File: src/rtl/infix2postfix_stream.sv
// Streaming shunting-yard converter: infix characters in, space-separated
// postfix characters out, each expression closed by an 8'h00 terminator.
// A single output register plus a one-byte pending slot lets a token be
// preceded by its separator space without stalling the state machine.
module infix2postfix_stream #(
    parameter int STACK_DEPTH = 16
) (
    input  logic       clk,
    input  logic       rst,
    input  logic       in_valid,
    output logic       in_ready,
    input  logic [7:0] in_char,
    input  logic       in_last,
    output logic       out_valid,
    input  logic       out_ready,
    output logic [7:0] out_char,
    output logic       out_last,
    output logic       error,
    output logic       busy
);
    localparam int SPW = $clog2(STACK_DEPTH + 1);
    localparam int IW  = (STACK_DEPTH > 1) ? $clog2(STACK_DEPTH) : 1;

    typedef enum logic [2:0] {S_IDLE, S_RUN, S_POP, S_FLUSH, S_TERM, S_DRAIN} state_t;
    typedef enum logic [1:0] {OP_PLUS, OP_MUL, OP_LPAREN, OP_RPAREN} op_t;

    state_t         state, next_state;
    op_t            stack [STACK_DEPTH];
    logic [SPW-1:0] sp;
    logic [IW-1:0]  wr_idx, top_idx;
    op_t            top, in_op, cur_op, n_cur_op, push_val;
    logic           stack_full, stack_empty, top_is_op;

    logic           expect_operand, in_num, need_sep, saw_digit, last_seen;
    logic           e_expect, e_in_num, e_need_sep, e_saw;
    logic           n_expect, n_in_num, n_need_sep, n_saw, n_last;
    logic           pend_valid;
    logic [7:0]     pend_char;
    logic           out_free, can_emit, accept, is_digit;
    logic           emit1, emit2, emit_last;
    logic [7:0]     emit_c1, emit_c2;
    logic           push, pop, clear_stack, set_err, clr_err, bad, bad_final;

    function automatic logic [7:0] op_char(input op_t op);
        return (op == OP_MUL) ? "*" : "+";
    endfunction

    // '*' binds tighter than '+'; equal precedence pops too (left-assoc)
    function automatic logic prec_ge(input op_t stacked, input op_t incoming);
        return (stacked == OP_MUL) || (incoming == OP_PLUS);
    endfunction

    assign wr_idx      = sp[IW-1:0];
    assign top_idx     = wr_idx - IW'(1);
    assign top         = stack[top_idx];
    assign stack_full  = (sp == SPW'(STACK_DEPTH));
    assign stack_empty = (sp == '0);
    assign top_is_op   = !stack_empty && (top == OP_PLUS || top == OP_MUL);
    assign in_op       = (in_char == "*") ? OP_MUL : OP_PLUS;
    assign is_digit    = (in_char >= "0") && (in_char <= "9");

    assign out_free = !out_valid || out_ready;
    assign can_emit = out_free && !pend_valid;
    assign in_ready = !rst && ((((state == S_IDLE) || (state == S_RUN)) && can_emit) ||
                               (state == S_DRAIN));
    assign accept   = in_valid && in_ready;
    assign busy     = (state != S_IDLE);

    // State register
    always_ff @(posedge clk) begin
        if (rst) state <= S_IDLE;
        else     state <= next_state;
    end

    // Next-state, token handling, stack control and output byte selection
    always_comb begin
        e_expect   = (state == S_IDLE) ? 1'b1 : expect_operand;
        e_in_num   = (state == S_IDLE) ? 1'b0 : in_num;
        e_need_sep = (state == S_IDLE) ? 1'b0 : need_sep;
        e_saw      = (state == S_IDLE) ? 1'b0 : saw_digit;
        next_state = state;
        n_expect   = e_expect;
        n_in_num   = e_in_num;
        n_need_sep = e_need_sep;
        n_saw      = e_saw;
        n_cur_op   = cur_op;
        n_last     = last_seen;
        emit1      = 1'b0;
        emit2      = 1'b0;
        emit_c1    = 8'h00;
        emit_c2    = 8'h00;
        emit_last  = 1'b0;
        push       = 1'b0;
        pop        = 1'b0;
        push_val   = OP_PLUS;
        clear_stack = 1'b0;
        set_err    = 1'b0;
        clr_err    = 1'b0;
        bad        = 1'b0;
        bad_final  = 1'b0;
        case (state)
            S_IDLE, S_RUN: begin
                if (accept) begin
                    if (state == S_IDLE) begin
                        clr_err    = 1'b1;
                        next_state = S_RUN;
                    end
                    n_last    = in_last;
                    bad_final = in_last;
                    if (is_digit) begin
                        if (!e_expect && !e_in_num) begin
                            bad = 1'b1;
                        end else begin
                            n_saw      = 1'b1;
                            n_expect   = 1'b0;
                            n_in_num   = 1'b1;
                            n_need_sep = 1'b1;
                            emit1      = 1'b1;
                            if (!e_in_num && e_need_sep) begin
                                emit_c1 = " ";
                                emit2   = 1'b1;
                                emit_c2 = in_char;
                            end else begin
                                emit_c1 = in_char;
                            end
                        end
                    end else if (in_char == " ") begin
                        if (!e_expect) n_in_num = 1'b0;
                    end else if (in_char == "-") begin
                        if (!e_expect || e_in_num) begin
                            bad = 1'b1;
                        end else begin
                            n_in_num   = 1'b1;
                            n_need_sep = 1'b1;
                            emit1      = 1'b1;
                            if (e_need_sep) begin
                                emit_c1 = " ";
                                emit2   = 1'b1;
                                emit_c2 = "-";
                            end else begin
                                emit_c1 = "-";
                            end
                        end
                    end else if (in_char == "+" || in_char == "*") begin
                        if (e_expect) begin
                            bad = 1'b1;
                        end else begin
                            n_in_num = 1'b0;
                            n_expect = 1'b1;
                            if (top_is_op && prec_ge(top, in_op)) begin
                                n_cur_op   = in_op;
                                next_state = S_POP;
                            end else if (stack_full) begin
                                bad = 1'b1;
                            end else begin
                                push     = 1'b1;
                                push_val = in_op;
                            end
                        end
                    end else if (in_char == "(") begin
                        if (!e_expect || e_in_num || stack_full) begin
                            bad = 1'b1;
                        end else begin
                            push     = 1'b1;
                            push_val = OP_LPAREN;
                        end
                    end else if (in_char == ")") begin
                        if (e_expect || stack_empty) begin
                            bad = 1'b1;
                        end else begin
                            n_in_num = 1'b0;
                            if (top == OP_LPAREN) begin
                                pop = 1'b1;
                            end else begin
                                n_cur_op   = OP_RPAREN;
                                next_state = S_POP;
                            end
                        end
                    end else begin
                        bad = 1'b1;
                    end
                    if (!bad && in_last) begin
                        if (n_expect || !n_saw) bad = 1'b1;
                        else if (next_state != S_POP) next_state = S_FLUSH;
                    end
                end
            end
            S_POP: begin
                bad_final = last_seen;
                if (can_emit) begin
                    if (cur_op == OP_RPAREN) begin
                        if (stack_empty) begin
                            bad = 1'b1;
                        end else if (top == OP_LPAREN) begin
                            pop        = 1'b1;
                            next_state = last_seen ? S_FLUSH : S_RUN;
                        end else begin
                            pop     = 1'b1;
                            emit1   = 1'b1;
                            emit_c1 = " ";
                            emit2   = 1'b1;
                            emit_c2 = op_char(top);
                        end
                    end else if (top_is_op && prec_ge(top, cur_op)) begin
                        pop     = 1'b1;
                        emit1   = 1'b1;
                        emit_c1 = " ";
                        emit2   = 1'b1;
                        emit_c2 = op_char(top);
                    end else if (stack_full) begin
                        bad = 1'b1;
                    end else begin
                        push       = 1'b1;
                        push_val   = cur_op;
                        next_state = S_RUN;
                    end
                end
            end
            S_FLUSH: begin
                bad_final = 1'b1;
                if (can_emit) begin
                    if (stack_empty) begin
                        next_state = S_TERM;
                    end else if (top == OP_LPAREN) begin
                        bad = 1'b1;
                    end else begin
                        pop     = 1'b1;
                        emit1   = 1'b1;
                        emit_c1 = " ";
                        emit2   = 1'b1;
                        emit_c2 = op_char(top);
                    end
                end
            end
            S_TERM: begin
                clear_stack = 1'b1;
                if (out_valid && out_last) begin
                    if (out_ready) next_state = S_IDLE;
                end else if (can_emit) begin
                    emit1     = 1'b1;
                    emit_c1   = 8'h00;
                    emit_last = 1'b1;
                end
            end
            S_DRAIN: begin
                if (accept && in_last) next_state = S_TERM;
            end
            default: next_state = S_IDLE;
        endcase
        if (bad) begin
            emit1       = 1'b0;
            emit2       = 1'b0;
            push        = 1'b0;
            pop         = 1'b0;
            set_err     = 1'b1;
            clear_stack = 1'b1;
            next_state  = bad_final ? S_TERM : S_DRAIN;
        end
    end

    // Output register with one-byte pending slot for the separator case
    always_ff @(posedge clk) begin
        if (rst) begin
            out_valid  <= 1'b0;
            out_char   <= 8'h00;
            out_last   <= 1'b0;
            pend_valid <= 1'b0;
            pend_char  <= 8'h00;
        end else begin
            if (out_valid && out_ready) begin
                out_valid <= 1'b0;
                out_last  <= 1'b0;
            end
            if (pend_valid && out_free) begin
                out_valid  <= 1'b1;
                out_char   <= pend_char;
                pend_valid <= 1'b0;
            end
            if (emit1) begin
                out_valid <= 1'b1;
                out_char  <= emit_c1;
                out_last  <= emit_last;
            end
            if (emit2) begin
                pend_valid <= 1'b1;
                pend_char  <= emit_c2;
            end
        end
    end

    // Operator stack ('+', '*', '(')
    always_ff @(posedge clk) begin
        if (rst || clear_stack) begin
            sp <= '0;
        end else if (push) begin
            stack[wr_idx] <= push_val;
            sp            <= sp + SPW'(1);
        end else if (pop) begin
            sp <= sp - SPW'(1);
        end
    end

    // Per-expression parse context and sticky error flag
    always_ff @(posedge clk) begin
        if (rst) begin
            expect_operand <= 1'b1;
            in_num         <= 1'b0;
            need_sep       <= 1'b0;
            saw_digit      <= 1'b0;
            last_seen      <= 1'b0;
            cur_op         <= OP_PLUS;
            error          <= 1'b0;
        end else begin
            expect_operand <= n_expect;
            in_num         <= n_in_num;
            need_sep       <= n_need_sep;
            saw_digit      <= n_saw;
            last_seen      <= n_last;
            cur_op         <= n_cur_op;
            if (clr_err) error <= 1'b0;
            if (set_err) error <= 1'b1;
        end
    end
endmodule

File: config.mk
export PLATFORM = asap7
export DESIGN_NAME = infix2postfix_stream
export DESIGN_NICKNAME = d
export VERILOG_FILES = /design/src/rtl/infix2postfix_stream.sv
export SDC_FILE = /design/constraint.sdc
export NUM_CORES = 1
export LEC_CHECK = 0
export BUFFER_PORTS_ARGS = -buffer_cell BUFx2_ASAP7_75t_R
export CAP_MARGIN = 20
export CORE_MARGIN = 0.75
export CORE_UTILIZATION = 60
export CORNER = WC
export CTS_BUF_LIST = BUFx4_ASAP7_75t_R BUFx8_ASAP7_75t_R BUFx16f_ASAP7_75t_R
export CTS_CLUSTER_DIAMETER = 8
export DETAILED_ROUTE_END_ITERATION = 8
export GPL_ROUTABILITY_DRIVEN = 0
export GPL_TIMING_DRIVEN = 0
export PLACE_DENSITY = 0.8
export SYNTH_ARGS = -nofsm -noshare
export SYNTH_HDL_FRONTEND = slang
export SYNTH_SLANG_ARGS = --single-unit
File: constraint.sdc
# times in ps, capacitances in fF
create_clock -name clk -period 2700 [get_ports clk]
set_clock_uncertainty 10 [all_clocks]
set_input_delay 135 -clock clk [delete_from_list [all_inputs] [get_ports clk]]
set_output_delay 135 -clock clk [all_outputs]
set_load 5 [all_outputs]
==> impl_metrics.csv <==
group,metric,value,unit
outcome,outcome,"finished clean",
placement,place_ws,1730,ps
global_routing,grt_pass1_wl,2.19,mm
sta,max_freq,1.02,GHz
drt,drt_iter0_drc,113,
placement,dp_hpwl,1.03,mm
floorplan,die_area,139,sq um
floorplan,dieWidth,11.8,um
clocking,cts_setup_buffers,0,
yosys,synth_top_area_share,0.293,
cells_and_area,antenna_cells,0,
yosys,synth_simple_gate_area_frac,0.273,
sta,setup_slack,1722,ps
drt,ant_nets,0,
yosys,synth_ff_type,"DFFHQNx1",
power_and_ir_drop,power.total,0.0000474,W
yosys,synthCells,526,
clocking,insertion_delay,92,ps
setup_path,reg2reg_setup_slack,1722,ps
setup_path,worstSetupEndpointType,"flip-flop",
yosys,synth-compound-area-share,0.328,
yosys,synth_cell_types,37,
power_and_ir_drop,leakagePower,974,nW
sta,maxSlewViolCount,0,
yosys,syn-num-nets,541,
drt,vias,5127,
cells_and_area,final_cell_area,69.3,sq um
yosys,synth_comb_area_leader,"compound AO/OA/AOI/OAI gates",
sta,fin_crit_sh,0.362,
clocking,holdBufCountCts,0,
yosys,yosys_warnings,1,
cells_and_area,nFillCells,585,
cells_and_area,final_nets,575,
sta,final.setup.tns,0,ps
sta,fin_crit,978,ps
drt,dr.pass1.iters,4,
drt,vias_per_cell,8.04,
setup_path,critPathMaxFanout,10,
power_and_ir_drop,ir_drop,456,uV
global_routing,grt_max_degree,11,
clocking,clkTransAtPathRegs,32,ps
sta,slew-limit-headroom,0.643,
sta,hold_viol,0,
power_and_ir_drop,internal-power,0.0000342,W
clocking,cts_resized,0,
cells_and_area,fin_cells,638,
sta,worst_slew_pin_slew,114,ps
global_routing,grt_pass1_vias,4663,
setup_path,worstPathRequired,2764,ps
floorplan,coreArea,102,sq um
yosys,ys_seq_area_frac,0.293,
floorplan,fp-row-count,37,
clocking,cts_tree,"built",
yosys,ys_seq_elements,64,
global_routing,grt.total_usage,0.123,
power_and_ir_drop,switchingPower,0.0000122,W
yosys,synth_fa_ha_area_frac,0.00641,
drt,totalWireLength,1.37,mm
yosys,async_reset_ff_frac,0,
cells_and_area,drive_gt1_frac,0.348,
clocking,cts_buffers,9,
setup_path,critPathKind,"flip-flop to flip-flop",
power_and_ir_drop,powerDensity,684,nW/um^2
yosys,avgSynthCellArea,0.121,sq um
cells_and_area,syn2layout_area_growth,8.76,%
yosys,synth_area_leaders,"DFFHQNx1 (29%), OA21x2 (7.5%), OAI21x1 (7.5%), OR3x1 (5.4%), NAND2x1 (4.5%)",
placement,dp.cells,623,
clocking,cts.sinks,64,
placement,placed_cell_area,67.6,sq um
setup_path,worstPathArrival,1042,ps
power_and_ir_drop,seqPwrFrac,0.493,
floorplan,start_util,0.622,
drt,wl_per_cell,2.14,um
clocking,clockBufferDepth,2,
floorplan,die-height,11.8,um
sta,setup_viol,0,
global_routing,grt-ovfl-total,0,
power_and_ir_drop,pwr-share-clk,0.352,
run,cap_violations,0,
clocking,h-tree-depth,3,
yosys,synth_area,63.7,sq um
sta,rsz0062_at_grt,"false",
worst_hold_path,min_path_type,"flip-flop to flip-flop",
floorplan,ioPinCount,26,
yosys,synth_largest_area_cell,"DFFHQNx1",
yosys,synthXorXnorAreaFrac,0.0176,
power_and_ir_drop,switching_share,0.258,
placement,port_buffers,23,
drt,drc,0,
power_and_ir_drop,combinationalPowerShare,0.155,
setup_path,startpoint_type,"flip-flop",
clocking,cts_root_buf,"BUFx4",
## registers in the layout (all words and copies together) (netlist names)
signal	flops
need_sep	1
out_char	7
out_valid	1
stack	32
pend_valid	1
saw_digit	1
expect_operand	1
out_last	1
last_seen	1
pend_char	6
sp	5
error	1
in_num	1
state	3
cur_op	2
## through the flow
| step | hold slack (ps) | util |
|---|---|---|
| floorplan | 71.4 | - |
| detailed placement | 74.6 | 0.659 |
| global placement | 73.4 | 0.659 |
| CTS | 75.1 | 0.676 |
| global route | 75.5 | 0.676 |
| finish | 74.3 | 0.676 |
## synthesized netlist by cell type, drive strengths merged (15+ instances only)
cell type	instances
OR4	18
OR3	40
NAND2	33
OA211	21
AO21	32
AND3	23
OA21	47
DFFHQN	64
NOR2	15
OR2	17
BUF	34
OAI21	41
INV	50
AND2	20
## layer usage
metal  up-vias  wire length [um]  track usage
M5           0                32       0.0256
M6           0                 0            0
M2        2760               531        0.310
M3         371               623        0.226
M1        1951                 -            -
M4          45               177       0.0428
M7           -                 0            0
## worst paths after layout
| path | depth (start not counted) | from | to |
|---|---|---|---|
| worst min-delay path | 1 | pend_char[5] | pend_char[5] |
| worst max register to register | 16 | sp[0] | sp[3] |
| worst min register to register | 1 | pend_char[5] | pend_char[5] |
| worst max-delay path | 16 | sp[0] | sp[3] |
## layout by cell type (no fill, tap or decap), types with 2 or more instances in the layout
cell / Yosys / final
NAND3x1: 4 / 4
DFFHQNx1: 64 / 64
OA211x2: 21 / 21
OAI22x1: 5 / 5
BUFx4: 0 / 11
BUFx6f: 7 / 7
AO21x1: 32 / 32
OA21x2: 47 / 47
AOI21x1: 13 / 13
OR5x1: 6 / 6
AO33x2: 3 / 3
AND2x2: 20 / 20
AO32x1: 4 / 4
INVx2: 2 / 3
AOI211x1: 2 / 2
AO211x2: 4 / 4
BUFx2: 26 / 49
FAx1: 2 / 2
OR3x1: 39 / 39
NOR2x1: 15 / 15
XNOR2x2: 7 / 7
NOR3x1: 2 / 2
OAI21x1: 41 / 41
AND4x1: 7 / 7
OR4x1: 18 / 18
INVx1: 48 / 48
AOI221x1: 2 / 2
AND5x1: 2 / 2
AO221x1: 5 / 5
NAND2x1: 33 / 33
AND3x1: 22 / 22
OR2x2: 17 / 17
## layout make-up
cell class / count / area, sq um / share of cell area
multi-input combinational: 378 / 39.8 / 0.575
sequential: 64 / 18.7 / 0.269
buffer: 34 / 3.00 / 0.0433
inverter: 50 / 2.22 / 0.0320
tap: 74 / 2.16 / 0.0311
timing repair buffer: 23 / 1.68 / 0.0242
clock buffer: 13 / 1.62 / 0.0233
clock inverter: 2 / 0.131 / 0.00189
## power groups by stage
stage          sequential [W]  combinational [W]  clock (W)
6_report            0.0000234         0.00000735  0.0000167
5_1_grt             0.0000234         0.00000765  0.0000175
4_1_cts             0.0000233         0.00000731  0.0000168
3_5_place_dp        0.0000242         0.00000729          0
3_3_place_gp        0.0000242         0.00000723          0
2_1_floorplan       0.0000241         0.00000595          0
## kinds of logic (layout without fill, tap and decap cells)
family	count (synthesis)	in the layout
compound gates	182	182
xor+xnor	7	7
fa+ha+maj	2	2
buf+inv	84	122
flops	64	64
simple gates	187	187
## critical path: stages, from the launching register on
cell and delay, ps:
DFFHQNx1 115, NAND2x1 52, XNOR2x2 67, OA211x2 57, OR5x1 100, AND3x1 39, BUFx6f 33, AO21x1 45
AND3x2 43, OR3x2 74, BUFx6f 46, BUFx6f 41, FAx1 63, FAx1 52, XNOR2x2 55, OR3x1 26
AND3x1 35
No activity file was read; power rests on OpenSTA's default activity.
